<file path="src/rtl/seq_divider.sv">
// Multi-cycle restoring divider: one quotient bit per clock, signed or unsigned,
// with divide-by-zero and signed-overflow short cuts that skip the iteration.
module seq_divider #(
  parameter int WIDTH = 32
) (
  input  logic             clk,
  input  logic             reset_n,
  input  logic             start,
  input  logic             signed_op,
  input  logic [WIDTH-1:0] dividend,
  input  logic [WIDTH-1:0] divisor,
  output logic             busy,
  output logic             done,
  output logic [WIDTH-1:0] quotient,
  output logic [WIDTH-1:0] remainder,
  output logic             div_zero,
  output logic             ovf
);

  localparam int CW = $clog2(WIDTH);
  localparam logic [WIDTH-1:0] MIN_VAL = {1'b1, {(WIDTH-1){1'b0}}};

  typedef enum logic [1:0] {IDLE, CALC, FIX} state_t;

  state_t           state_q, state_d;
  logic [CW-1:0]    cnt_q, cnt_d;
  logic [WIDTH-1:0] rem_q, rem_d;
  logic [WIDTH-1:0] dvd_q, dvd_d;
  logic [WIDTH-1:0] dsr_q, dsr_d;
  logic             qneg_q, qneg_d;
  logic             rneg_q, rneg_d;
  logic             dzp_q, dzp_d;
  logic             ovp_q, ovp_d;
  logic             busy_q, busy_d;
  logic             done_q, done_d;
  logic [WIDTH-1:0] quo_q, quo_d;
  logic [WIDTH-1:0] remo_q, remo_d;
  logic             dz_q, dz_d;
  logic             ovf_q, ovf_d;

  logic [WIDTH-1:0] mag_a, mag_b;
  logic [WIDTH:0]   shifted;
  logic [WIDTH+1:0] trial;
  logic             no_borrow;
  logic             unused_trial_bit;

  assign mag_a = (signed_op && dividend[WIDTH-1]) ? (WIDTH'(0) - dividend) : dividend;
  assign mag_b = (signed_op && divisor[WIDTH-1])  ? (WIDTH'(0) - divisor)  : divisor;

  // Trial subtraction as A + ~B + 1, so the top bit is the ALU-style carry (1 = no borrow).
  assign shifted   = {rem_q, dvd_q[WIDTH-1]};
  assign trial     = {1'b0, shifted} + {1'b0, ~{1'b0, dsr_q}} + (WIDTH+2)'(1);
  assign no_borrow = trial[WIDTH+1];
  assign unused_trial_bit = trial[WIDTH];

  always_ff @(posedge clk or negedge reset_n) begin
    if (!reset_n) begin
      state_q <= IDLE;
      cnt_q   <= '0;
      rem_q   <= '0;
      dvd_q   <= '0;
      dsr_q   <= '0;
      qneg_q  <= 1'b0;
      rneg_q  <= 1'b0;
      dzp_q   <= 1'b0;
      ovp_q   <= 1'b0;
      busy_q  <= 1'b0;
      done_q  <= 1'b0;
      quo_q   <= '0;
      remo_q  <= '0;
      dz_q    <= 1'b0;
      ovf_q   <= 1'b0;
    end else begin
      state_q <= state_d;
      cnt_q   <= cnt_d;
      rem_q   <= rem_d;
      dvd_q   <= dvd_d;
      dsr_q   <= dsr_d;
      qneg_q  <= qneg_d;
      rneg_q  <= rneg_d;
      dzp_q   <= dzp_d;
      ovp_q   <= ovp_d;
      busy_q  <= busy_d;
      done_q  <= done_d;
      quo_q   <= quo_d;
      remo_q  <= remo_d;
      dz_q    <= dz_d;
      ovf_q   <= ovf_d;
    end
  end

  always_comb begin
    state_d = state_q;
    cnt_d   = cnt_q;
    rem_d   = rem_q;
    dvd_d   = dvd_q;
    dsr_d   = dsr_q;
    qneg_d  = qneg_q;
    rneg_d  = rneg_q;
    dzp_d   = dzp_q;
    ovp_d   = ovp_q;
    busy_d  = busy_q;
    done_d  = 1'b0;
    quo_d   = quo_q;
    remo_d  = remo_q;
    dz_d    = dz_q;
    ovf_d   = ovf_q;

    case (state_q)
      IDLE: begin
        if (start) begin
          busy_d  = 1'b1;
          cnt_d   = CW'(WIDTH-1);
          rem_d   = '0;
          dvd_d   = mag_a;
          dsr_d   = mag_b;
          qneg_d  = signed_op & (dividend[WIDTH-1] ^ divisor[WIDTH-1]);
          rneg_d  = signed_op & dividend[WIDTH-1];
          dzp_d   = 1'b0;
          ovp_d   = 1'b0;
          state_d = CALC;
          // Special cases preload final results with no sign fix-up and go straight to FIX.
          if (divisor == '0) begin
            dvd_d   = '1;
            rem_d   = dividend;
            qneg_d  = 1'b0;
            rneg_d  = 1'b0;
            dzp_d   = 1'b1;
            state_d = FIX;
          end else if (signed_op && dividend == MIN_VAL && divisor == '1) begin
            dvd_d   = MIN_VAL;
            rem_d   = '0;
            qneg_d  = 1'b0;
            rneg_d  = 1'b0;
            ovp_d   = 1'b1;
            state_d = FIX;
          end
        end
      end
      CALC: begin
        dvd_d = {dvd_q[WIDTH-2:0], no_borrow};
        rem_d = no_borrow ? trial[WIDTH-1:0] : shifted[WIDTH-1:0];
        cnt_d = cnt_q - CW'(1);
        if (cnt_q == '0) state_d = FIX;
      end
      FIX: begin
        quo_d   = qneg_q ? (WIDTH'(0) - dvd_q) : dvd_q;
        remo_d  = rneg_q ? (WIDTH'(0) - rem_q) : rem_q;
        dz_d    = dzp_q;
        ovf_d   = ovp_q;
        done_d  = 1'b1;
        busy_d  = 1'b0;
        state_d = IDLE;
      end
      default: state_d = IDLE;
    endcase
  end

  assign busy      = busy_q;
  assign done      = done_q;
  assign quotient  = quo_q;
  assign remainder = remo_q;
  assign div_zero  = dz_q;
  assign ovf       = ovf_q;

endmodule

</file>
<file path="config.mk">
export PLATFORM = ihp-sg13g2
export DESIGN_NAME = seq_divider
export DESIGN_NICKNAME = d
export VERILOG_FILES = /design/src/rtl/seq_divider.sv
export SDC_FILE = /design/constraint.sdc
export NUM_CORES = 1
export LEC_CHECK = 0
export BUFFER_PORTS_ARGS = -buffer_cell sg13g2_buf_4
export CAP_MARGIN = 0
export CORE_MARGIN = 20
export CORE_UTILIZATION = 50
export DETAILED_ROUTE_END_ITERATION = 8
export PLACE_DENSITY_LB_ADDON = 0.08
export SYNTH_ARGS = -nofsm -noshare
export SYNTH_HDL_FRONTEND = slang
export SYNTH_SLANG_ARGS = --single-unit
</file>
<file path="constraint.sdc">
create_clock -name clk -period 2.82 [get_ports clk]
set_input_delay 0.141 -clock clk [delete_from_list [all_inputs] [get_ports clk]]
set_output_delay 0.141 -clock clk [all_outputs]
set_load 0.005 [all_outputs]
</file>
==> After elaboration in Yosys (flattened, before gate mapping) <==
Cells that the tools add are included.
{ "totals": {"input_bits": 68, "output_inout_bits": 68, "ram_bits": 0, "romBits": 0, "latchBits": 0, "register_bits": 175, "n_memories": 0} }
{ "classes": {"n_eq_ne": 6, "div_mod_pow": 0, "n_bitwise": 4, "multipliers": 0, "n_reduce_logical": 13, "n_addsub": 7, "n_lt_le_gt_ge": 0, "shift": 0, "mux": 29} }
{ "op_table": {"columns": ["op", "n"], "rows": [
  ["32-bit 2-to-1 mux", 10],
  ["32-bit one-hot mux with 2 select lines", 2],
  ["1-bit by 32-bit subtractor with 32-bit output, first input constant", 4],
  ["32-bit == test, second input constant", 2],
  ["33-bit by 33-bit adder with 34-bit output", 1],
  ["34-bit by 1-bit adder with 34-bit output, second input constant", 1],
  ["32-bit NOT with 33-bit output", 1],
  ["32-bit zero test", 1],
  ["5-bit one-hot mux with 2 select lines", 1],
  ["1-bit 2-to-1 mux", 9],
  ["2-bit 2-to-1 mux", 4],
  ["2-bit AND reduction", 4],
  ["5-bit zero test", 1],
  ["5-bit 2-to-1 mux", 1],
  ["5-bit by 1-bit subtractor with 5-bit output, second input constant", 1],
  ["1-bit logical AND", 4],
  ["2-bit inequality test, second input constant", 2],
  ["2-bit one-hot mux with 2 select lines", 1],
  ["2-bit nonzero test", 2],
  ["1-bit AND", 2],
  ["2-bit by 1-bit == test with 1-bit output, second input constant", 1],
  ["2-bit == test, second input constant", 1],
  ["2-bit zero test", 1],
  ["1-bit one-hot mux with 2 select lines", 1],
  ["1-bit bitwise XOR", 1]
]} }

==> Depth between registers and ports, before layout <==
Gate-level depths: netlist of the first run.
{ "logic_depth": {"ltp_word": 7, "mapped_depth": 17, "mapped_depth_nobuf": 12} }

==> Least setup slack after synthesis of the first run <==
Ideal clock, no wire load.
{ "synth_timing": {"path_kind": "reg-to-reg", "from": "register rem_q[1]", "to": "register remo_q[31] (netlist: remainder[31])", "setup_slack_ps": 647, "n_path_buf": 3, "required_ps": 2694, "stages_incl_launch_ff": 16, "arrival_time_ps": 2047, "synth_period_minus_slack_ps": 2173, "cell_sequence": "dfrbpq_1 > buf_4 > or4_1 > nor4_2 > nand3b_1 > or3_1 > buf_2 > or4_1 > buf_2 > or4_1 > nand2b_2 > nand3b_1 > or2_1 > o21ai_1 > xnor2_1 > o21ai_1"} }
{ "synth_via": {"elab_chain_cells": 2} }
{ "synth_rtl": {"columns": ["item", "line", "text"], "rows": [
  ["from (decl)", "27", "logic [WIDTH-1:0] rem_q, rem_d;"],
  ["from (signal assigned)", "76", "rem_q <= rem_d;"],
  ["1-bit by 32-bit subtractor with 32-bit output", "148", "remo_d = rneg_q ? (WIDTH'(0) - rem_q) : rem_q;"],
  ["32-bit 2-to-1 mux", "148", null],
  ["to (signal assigned)", "86", "remo_q <= remo_d;"],
  ["to (decl)", "37", "logic [WIDTH-1:0] remo_q, remo_d;"]
]} }
No other way between the ends.
A chain may end at the register's enable or synchronous reset.

==> Final worst setup path of the first run <==
{ "layout_timing": {"from": "register dsr_q[0]", "to": "register rem_q[9]"} }
{ "layout_via": {"elab_chain_cells": 5} }
{ "layout_rtl": {"columns": ["item", "line", "text"], "rows": [
  ["from (decl)", "29", "logic [WIDTH-1:0] dsr_q, dsr_d;"],
  ["from (signal assigned)", "78", "dsr_q <= dsr_d;"],
  ["32-bit NOT with 33-bit output", "52", "assign trial = {1'b0, shifted} + {1'b0, ~{1'b0, dsr_q}} + (WIDTH+2)'(1);"],
  ["33-bit by 33-bit adder with 34-bit output", "52", null],
  ["34-bit by 1-bit adder with 34-bit output", "52", null],
  ["32-bit 2-to-1 mux", "142", "rem_d = no_borrow ? trial[WIDTH-1:0] : shifted[WIDTH-1:0];"],
  ["32-bit one-hot mux with 2 select lines", "109", "case (state_q)"]
]} }
No other way between the ends.

==> flow_metrics.env, run 1 <==
export IMPL_ioPinCount=136
export IMPL_drv_cap=0
export IMPL_antenna_found_initial=0
export IMPL_rsz0062_at_grt="false"
export IMPL_cpMostUsedCell="a221oi_1"
export IMPL_htreeDepth=5
export IMPL_start_util=0.509
export IMPL_layout_drive_gt1_share=0.118
export IMPL_drt_pre_antenna_iters=5
export IMPL_slowest_delay_ns=0.32
export IMPL_vias=10982
export IMPL_clk_pin_slew_ns=0.03
export IMPL_synth_nets=1556
export IMPL_clockBufferDepth=3
export IMPL_diodes=0
export IMPL_grt_max_degree=17
export IMPL_synthFlopType="dfrbpq_1"
export IMPL_peakVddDrop_mv=23.8
export IMPL_worstPathMaxFanout=8
export IMPL_postRouteAntennaNets=0
export IMPL_worstMarginPinSlew_ns=0.509
export IMPL_drt_iter0_drc=652
export IMPL_fp_row_count=54
export IMPL_synthTopCellsByArea="dfrbpq_1, xnor2_1, o21ai_1"
export IMPL_slowest_stage="a221oi_1"
export IMPL_wl_metal4_mm=2.21
export IMPL_leakagePower_nw=1210
export IMPL_post_place_ws_ns=0.279
export IMPL_power_density_nw_per_um2=531
export IMPL_syn_avg_cell_area_um2=14.5
export IMPL_crit_family="simple AND/OR/NAND/NOR gates"
export IMPL_wl_metal3_mm=23.9
export IMPL_drv_fanout=1
export IMPL_final_min_clock_period_ns=2.63
export IMPL_yosys_warnings=1
export IMPL_grt_pass1_wl_mm=75.9
export IMPL_cts_root_buf="buf_8"
export IMPL_setup_ws_ns=0.191
export IMPL_wl_per_cell_um=28.5
export IMPL_path_cells="nor2b_1 > nand2_1 > a221oi_1 > nor3_2 > a221oi_1 > nor4_1 > nor3_2 > nand4_1 > nand3_1 > buf_2 > buf_2 > buf_1 > a221oi_1 > xnor2_1 > o21ai_1"
export IMPL_yosysTopAreaCell="dfrbpq_1"
export IMPL_setup_viol_count_final=0
export IMPL_layout_nets=1788
export IMPL_cp_start_kind="register"
export IMPL_hold_viol=0
export IMPL_syn_area_um2=21500
export IMPL_fmax_ghz=0.380
export IMPL_fin_setup_tns_ns=0
export IMPL_synth_most_common_cell="nand2_1"
export IMPL_layout_area_overhead_vs_synth_pct=18.8
export IMPL_cts_inserted_buffers=49
export IMPL_numPortBuffers=135
export IMPL_outcome="complete, but fails checks"
export IMPL_placed_area_um2=23500
export IMPL_coreArea_um2=42300
export IMPL_routedLengthmetal2_mm=23.3
export IMPL_die_x_um=248
export IMPL_grt_overflow_total=0
export IMPL_die_y_um=248
export IMPL_crit_arrival_ns=2.86
export IMPL_path_class="reg -> reg"
export IMPL_hold_class="in -> reg"
export IMPL_wl_mm=49.4
export IMPL_end_kind="register"
export IMPL_ys_seq_area_frac=0.398
export IMPL_period_share=0.932
export IMPL_cts_sinks=175
export IMPL_design_area_um2=25600
export IMPL_viasPerCell=6.34
export IMPL_synth_top_area_frac=0.398
export IMPL_tap_cell_count=0
export IMPL_skew_ns=0.00735
export IMPL_grt_pass1_vias=11191
export IMPL_synthCells=1488
export IMPL_critPathBufInv=3
export IMPL_dieArea_um2=61300
export IMPL_drc=0
export IMPL_synth_cell_types=35
export IMPL_fin_hold_ws_ns=0.0158
export IMPL_violations="fanout limit"
export IMPL_yosys_register_bits=175
export IMPL_clk_latency_ns=0.37
export IMPL_cp_required_ns=3.06
export IMPL_place_congestion=0.566
export IMPL_grt_total_usage=0.106
export IMPL_dp_hpwl_mm=39.6
export IMPL_synth_cells_most_frequent="nand2_1, o21ai_1, dfrbpq_1, xnor2_1, buf_1"
export IMPL_relSlewSlack=0.797
export IMPL_slew_violations=0
export IMPL_cts_tree="built"
-- report_power, final --
group	switching (W)	total (W)	internal, W
clock network	0.000856	0.00256	0.00170
logic	0.00309	0.00564	0.00256
registers	0.000657	0.00539	0.00473
-- routing by layer --
layer | vias to the layer above | track usage | share of wire
Metal5 | - | 0 | 0.00097
Metal4 | 6 | 0.00633 | 0.045
Metal3 | 256 | 0.185 | 0.48
Metal2 | 5020 | 0.237 | 0.47
Metal1 | 5700 | - | -
-- metrics by stage --
stage               instances   util  power (W)
floorplan                1488      -    0.00947
global placement         1635  0.554     0.0109
detailed placement       1635  0.554     0.0110
CTS                      1729  0.603     0.0136
global route             1733  0.604     0.0144
finish                   1733  0.604     0.0136
-- flip-flops by register name, indices dropped and copies added, names as in the netlist --
signal,count
ovf,1
rneg_q,1
qneg_q,1
cnt_q,5
div_zero,1
dvd_q,32
state_q,2
remainder,32
busy,1
ovp_q,1
quotient,32
dsr_q,32
rem_q,32
done,1
dzp_q,1
-- worst reg2reg max path, delay by kind of cell (launching register included) --
family,cells,stage delay (ns)
AND/OR/NAND/NOR,7,1.04
AO/OA/AOI/OAI,4,0.69
buffers and inverters,3,0.38
flip-flops,1,0.25
XOR/XNOR,1,0.13
-- path summary, 6_finish.rpt --
check,start,to,slack (ns),depth (start not counted)
worst max-delay path,dsr_q[0]$_DFFE_PN0P_,rem_q[9]$_DFFE_PN0P_,0.19,15
min in group asynchronous,reset_n,quotient[29]$_DFFE_PN0P_,0.38,2
worst min register to register,remainder[14]$_DFFE_PN0P_,remainder[14]$_DFFE_PN0P_,0.28,2
max in group asynchronous,reset_n,quotient[23]$_DFFE_PN0P_,1.61,5
worst min-delay path,dividend[25],rem_q[25]$_DFFE_PN0P_,0.02,3
worst max register to register,dsr_q[0]$_DFFE_PN0P_,rem_q[9]$_DFFE_PN0P_,0.19,15
-- cell families after synthesis --
group	after synthesis	synth area share
XOR/XNOR	171	0.115
buffers and inverters	227	0.0751
flip-flops	175	0.398
AO/OA/AOI/OAI	385	0.191
multiplexers	13	0.0110
AND/OR/NAND/NOR	517	0.210
-- placed cells by master (no fill, tap or decap) --
cell type / count
nor3_2: 5
inv_1: 105
xor2_1: 35
nand2_1: 198
or4_1: 10
buf_4: 136
or2_1: 7
xnor2_1: 136
and4_2: 1
nand2b_1: 47
dfrbpq_1: 175
o21ai_1: 192
or3_2: 1
and3_1: 5
nor3_1: 39
a22oi_1: 26
nor4_2: 6
nor4_1: 10
dlygate4sd3_1: 31
buf_8: 33
a21o_1: 43
and4_1: 3
a21oi_1: 48
nand3b_1: 8
mux2_1: 13
nor2_1: 77
buf_1: 146
inv_2: 2
nand3_1: 21
and2_1: 18
a221oi_1: 76
or3_1: 8
nand2b_2: 1
buf_2: 3
buf_16: 16
nand4_1: 17
nor2b_1: 35
-- what timing repair did --
action,CTS,global route
endpoints found under the setup margin,0,5
hold buffers,30,1
resized for setup,0,0
hold endpoints to repair,30,1
setup buffers,0,3
-- layout make-up --
type                       instances  area [um^2]
timing repair buffer             316         3570
inverter                          92          504
sequential                       175         8570
clock inverter                    15         81.6
fill                            2260        16800
multi-input combinational       1086        11300
clock buffer                      49         1500
(Power assumes the default switching activity.)
==> inputs of run 2 (changes only) <==
==> constraint.sdc (replaced) <==
create_clock -name clk -period 2.6 [get_ports clk]
set_input_delay 0.13 -clock clk [delete_from_list [all_inputs] [get_ports clk]]
set_output_delay 0.13 -clock clk [all_outputs]
set_load 0.005 [all_outputs]
==> run 2 against run 1 <==
Effect of this change: the run still ends with fanout limit unresolved; final area is 1.8% higher; sequential share of layout area is 0.59 points lower; critical path depth stayed put; clock skew grew 0.0091 ns; core utilization increased by 1.1 points; setup slack lost 0.040 ns; clock power rose by 8.2%; critical path type is now in -> reg; critical endpoint is now dsr_q[31]$_DFFE_PN0P_; largest cell class unchanged; highest routed layer unchanged.
==> flow_metrics.env, run 2 (synthesized netlist as in run 1, its figures left out) <==
export IMPL_worstHoldStart="dividend[7]"
export IMPL_power_density_nw_per_um2=572
export IMPL_cp_required_ns=2.84
export IMPL_wl_metal3_mm=24.2
export IMPL_viasPerCell=6.31
export IMPL_postRouteAntennaNets=0
export IMPL_routedLengthmetal2_mm=23.5
export IMPL_skew_ns=0.0165
export IMPL_post_place_ws_ns=0.148
export IMPL_setup_viol_count_final=0
export IMPL_leakagePower_nw=1190
export IMPL_hold_viol=0
export IMPL_drv_fanout=1
export IMPL_ioPinCount=136
export IMPL_violations="fanout limit"
export IMPL_cts_sinks=175
export IMPL_end_kind="register"
export IMPL_grt_total_usage=0.108
export IMPL_coreArea_um2=42300
export IMPL_grt_max_degree=17
export IMPL_rr_endpoint="rem_q[19]$_DFFE_PN0P_"
export IMPL_wl_mm=50.0
export IMPL_mostFrequentLayoutCell="nand2_1"
export IMPL_layout_drive_gt1_share=0.120
export IMPL_cts_root_buf="buf_8"
export IMPL_r2r_start="rem_q[14]$_DFFE_PN0P_"
export IMPL_drt_pre_antenna_iters=4
export IMPL_tap_cell_count=0
export IMPL_worstMarginPinSlew_ns=0.599
export IMPL_rrSetupSlack_ns=0.17
export IMPL_path_class="in -> reg"
export IMPL_cp_start_kind="input port"
export IMPL_htreeDepth=5
export IMPL_outcome="complete, but fails checks"
export IMPL_die_y_um=248
export IMPL_highest_layer="Metal5"
export IMPL_peakVddDrop_mv=13.2
export IMPL_reg2reg_depth=14
export IMPL_start_util=0.509
export IMPL_grt_pass1_vias=11504
export IMPL_clk_latency_ns=0.38
export IMPL_clk_pin_slew_ns=0.03
export IMPL_period_share=0.942
export IMPL_clockBufferDepth=3
export IMPL_grt_overflow_total=0
export IMPL_fmax_ghz=0.408
export IMPL_power_w=0.0149
export IMPL_cts_tree="built"
export IMPL_fp_row_count=54
export IMPL_layout_area_overhead_vs_synth_pct=20.9
export IMPL_wl_per_cell_um=28.1
export IMPL_final_min_clock_period_ns=2.45
export IMPL_numPortBuffers=135
export IMPL_fin_setup_tns_ns=0
export IMPL_min_path_cells=3
export IMPL_worstPathMaxFanout=6
export IMPL_cts_inserted_buffers=49
export IMPL_place_congestion=0.587
export IMPL_die_x_um=248
export IMPL_diodes=0
export IMPL_antenna_found_initial=0
export IMPL_dp_hpwl_mm=40.4
export IMPL_drv_cap=0
export IMPL_slew_violations=0
export IMPL_setup_ws_ns=0.152
export IMPL_grt_pass1_wl_mm=77.5
export IMPL_dieArea_um2=61300
export IMPL_layout_nets=1831
export IMPL_hold_class="in -> reg"
export IMPL_mostFrequentLayoutCells="nand2_1, o21ai_1, dfrbpq_1, buf_1"
export IMPL_wl_metal4_mm=2.28
export IMPL_nFillCells=2242
export IMPL_holdPathEnd="rem_q[7]$_DFFE_PN0P_"
export IMPL_drc=0
export IMPL_drt_iter0_drc=700
export IMPL_crit_arrival_ns=2.69
export IMPL_relSlewSlack=0.761
export IMPL_vias=11203
[run 2: cell count changes in the layout (fill, tap and decap cells not counted), sizes merged]
cell / previous run / this run
buf: 334 / 365
dlygate4sd3: 31 / 43
[run 2: where the power goes]
group          internal (W)  switching [W]
registers           0.00514       0.000688
clock network       0.00184       0.000922
logic               0.00284        0.00346
[run 2: worst max path at each step]
| stage | startpoint | endpoint | slack (ns) |
|---|---|---|---|
| 5_1_grt | dvd_q[0]$_DFFE_PN0P_ | quotient[31]$_DFFE_PN0P_ | -0.01 |
| 3_5_place_dp | divisor[0] | dvd_q[7]$_DFFE_PN0P_ | 0.15 |
| 4_1_cts | divisor[0] | dsr_q[31]$_DFFE_PN0P_ | 0.08 |
| 2_1_floorplan | rem_q[1]$_DFFE_PN0P_ | remainder[31]$_DFFE_PN0P_ | 0.43 |
| 6_report | divisor[0] | dsr_q[31]$_DFFE_PN0P_ | 0.15 |
| 3_3_place_gp | rem_q[1]$_DFFE_PN0P_ | remainder[31]$_DFFE_PN0P_ | 0.18 |
[run 2: worst max-delay path, cell delays in order]
cell and delay, ns:
dlygate4sd3_1 0.37, buf_4 0.10, or4_1 0.24, or4_1 0.18
nor4_2 0.14, and4_1 0.24, and4_1 0.18, nand2b_1 0.15
nor4_2 0.16, buf_2 0.13, nand2b_1 0.09, nand2_1 0.05
nand3_1 0.07, dlygate4sd3_1 0.40, o21ai_1 0.04
[run 2: timing repair]
action                     in CTS  in global routing
hold endpoints to repair       41                  1
setup endpoints to repair       0                 24
resized for setup               0                  3
hold buffers                   42                  1
setup buffers                   0                 11
[run 2: area by class of cell]
cell class | instances | area, um^2 | share of cell area
Clock buffer | 49 | 1500 | 0.0578
Sequential cell | 175 | 8570 | 0.329
Clock inverter | 15 | 81.6 | 0.00314
Multi-Input combinational cell | 1086 | 11400 | 0.436
Inverter | 92 | 504 | 0.0194
Timing Repair Buffer | 359 | 4010 | 0.154
[run 2: layer usage]
metal   up-vias  global-route usage
Metal5        -                   0
Metal1     5791                   -
Metal3      279               0.187
Metal4        2             0.00712
Metal2     5131               0.244
[run 2: stage by stage]
| step | hold slack [ns] | cells | util | area [um^2] |
|---|---|---|---|---|
| floorplan | 0.227 | 1488 | - | 21500 |
| global placement | 0.276 | 1658 | 0.559 | 23700 |
| detailed placement | 0.278 | 1658 | 0.559 | 23700 |
| CTS | 0.000273 | 1764 | 0.612 | 25900 |
| global route | 0.0182 | 1776 | 0.615 | 26000 |
| finish | 0.00368 | 1776 | 0.615 | 26000 |
==> inputs of run 3 (changes only) <==
--- a/config.mk
+++ b/config.mk
@@ -5,11 +5,11 @@
 export SDC_FILE = /design/constraint.sdc
 export NUM_CORES = 1
 export LEC_CHECK = 0
-export BUFFER_PORTS_ARGS = -buffer_cell sg13g2_buf_4
 export CAP_MARGIN = 0
 export CORE_MARGIN = 20
-export CORE_UTILIZATION = 50
+export CORE_UTILIZATION = 30
 export DETAILED_ROUTE_END_ITERATION = 8
+export DONT_BUFFER_PORTS = 1
 export PLACE_DENSITY_LB_ADDON = 0.08
 export SYNTH_ARGS = -nofsm -noshare
 export SYNTH_HDL_FRONTEND = slang
==> run 3 against run 2 <==
Effect of this change: the flow finishes with violations (hold timing, fanout limit); highest routed layer unchanged; sequential power about the same; setup slack better by 0.12 ns; critical path depth up 1; clock skew down 0.0079 ns; critical path type is now reg -> reg; largest power group unchanged; first-iteration DRC count down 26%.
==> flow_metrics.env, run 3 (synthesized netlist as in run 1, its figures left out) <==
export IMPL_wl_per_cell_um=34.9
export IMPL_postRouteAntennaNets=0
export IMPL_ioPinCount=136
export IMPL_htreeDepth=5
export IMPL_fmax_ghz=0.429
export IMPL_outcome="complete, but fails checks"
export IMPL_grt_pass1_vias=11365
export IMPL_clk_pin_slew_ns=0.03
export IMPL_cp_start_kind="register"
export IMPL_dp_hpwl_mm=45.2
export IMPL_power_density_nw_per_um2=610
export IMPL_period_share=0.896
export IMPL_fp_row_count=70
export IMPL_end_kind="register"
export IMPL_antenna_found_initial=4
export IMPL_dieArea_um2=94800
export IMPL_hold_viol=105
export IMPL_rsz0062_at_grt="false"
export IMPL_path_class="reg -> reg"
export IMPL_die_x_um=308
export IMPL_layout_area_overhead_vs_synth_pct=14.0
export IMPL_drv_fanout=2
export IMPL_cp_required_ns=2.87
export IMPL_drt_iter0_drc=519
export IMPL_numPortBuffers=0
export IMPL_hold_class="in -> async"
export IMPL_die_y_um=308
export IMPL_skew_ns=0.00858
export IMPL_relSlewSlack=0.736
export IMPL_grt_overflow_total=0
export IMPL_mostFrequentLayoutCell="nand2_1"
export IMPL_cts_inserted_buffers=49
export IMPL_drv_cap=0
export IMPL_place_congestion=0.520
export IMPL_crit_arrival_ns=2.60
export IMPL_mostFrequentLayoutCells="nand2_1, o21ai_1, dfrbpq_1, buf_1, xnor2_1"
export IMPL_viasPerCell=6.51
export IMPL_vias=10820
export IMPL_peakVddDrop_mv=16.9
export IMPL_wl_mm=58.1
export IMPL_layout_drive_gt1_share=0.0499
export IMPL_cts_sinks=175
export IMPL_cts_resized=0
export IMPL_fin_setup_tns_ns=0
export IMPL_drt_pre_antenna_iters=5
export IMPL_violations="hold timing, fanout limit"
export IMPL_coreArea_um2=70700
export IMPL_layout_nets=1718
export IMPL_reg2reg_depth=16
export IMPL_grt_total_usage=0.0800
export IMPL_final_min_clock_period_ns=2.33
export IMPL_slew_violations=0
export IMPL_start_util=0.304
export IMPL_drc=0
export IMPL_fin_hold_ws_ns=-0.0921
export IMPL_leakagePower_nw=3010
export IMPL_tap_cell_count=0
export IMPL_nFillCells=4662
export IMPL_setup_viol_count_final=0
export IMPL_worstMarginPinSlew_ns=0.662
export IMPL_grt_pass1_wl_mm=84.8
export IMPL_grt_max_degree=176
export IMPL_worstPathMaxFanout=6
export IMPL_cts_tree="built"
export IMPL_cts_root_buf="buf_8"
export IMPL_clk_latency_ns=0.39
export IMPL_clockBufferDepth=3
export IMPL_diodes=0
-- run 3: power breakdown --
group	internal (W)	switching (W)
clock	0.00185	0.000940
sequential	0.00513	0.000671
combinational	0.00283	0.00354
-- run 3: final timing paths --
kind / startpoint / end / slack (ns)
min: reset_n / quotient[24]$_DFFE_PN0P_ / -0.09
max reg2reg: rem_q[3]$_DFFE_PN0P_ / dvd_q[0]$_DFFE_PN0P_ / 0.27
max in group asynchronous: reset_n / div_zero$_DFFE_PN0P_ / 1.74
min in group clk: divisor[7] / dsr_q[10]$_DFFE_PN0P_ / 0.02
min reg2reg: dsr_q[26]$_DFFE_PN0P_ / dsr_q[26]$_DFFE_PN0P_ / 0.29
max: rem_q[3]$_DFFE_PN0P_ / dvd_q[0]$_DFFE_PN0P_ / 0.27
-- run 3: repair_timing --
item / 4_1_cts / 5_1_grt
endpoints found under the hold margin: 96 / 2
endpoints found under the setup margin: 0 / 6
setup buffers: 0 / 1
hold buffers: 72 / 2
-- run 3: worst max-delay path, cell delays in order, from the launching register on --
cell and delay [ns]:
dfrbpq_1 0.25, nand2b_1 0.15, o21ai_1 0.18, nand3_1 0.12, nand3_1 0.08, a221oi_1 0.08, buf_2 0.11, nor4_1 0.25
nor3_2 0.10, nand4_1 0.06, nand3_1 0.10, buf_4 0.11, buf_1 0.11, a21o_1 0.13, buf_4 0.10, a221oi_1 0.17
a21o_1 0.10
-- run 3: area by class of cell --
cell class / count / area (um^2) / area share
multi-input combinational: 1086 / 11300 / 0.462
sequential: 175 / 8570 / 0.349
timing repair buffer: 246 / 2540 / 0.103
clock buffer: 49 / 1500 / 0.0613
inverter: 92 / 504 / 0.0205
clock inverter: 15 / 81.6 / 0.00333
-- run 3: per-stage QoR --
step | cells | instance area, um^2 | utilization | setup WS (ns) | power (W)
floorplan | 1488 | 21500 | - | 0.427 | 0.0103
global placement | 1524 | 21700 | 0.307 | 0.120 | 0.0122
detailed placement | 1524 | 21700 | 0.307 | 0.152 | 0.0122
CTS | 1660 | 24500 | 0.346 | 0.156 | 0.0151
global route | 1663 | 24500 | 0.347 | 0.0199 | 0.0160
finish | 1663 | 24500 | 0.347 | 0.270 | 0.0150
-- run 3: metal layers --
layer	global-route usage	part of all wire	wire [um]
Metal2	0.171	0.47	27200
Metal3	0.150	0.51	29700
Metal4	0.0000904	0.018	1040
Metal5	0	0.0019	111
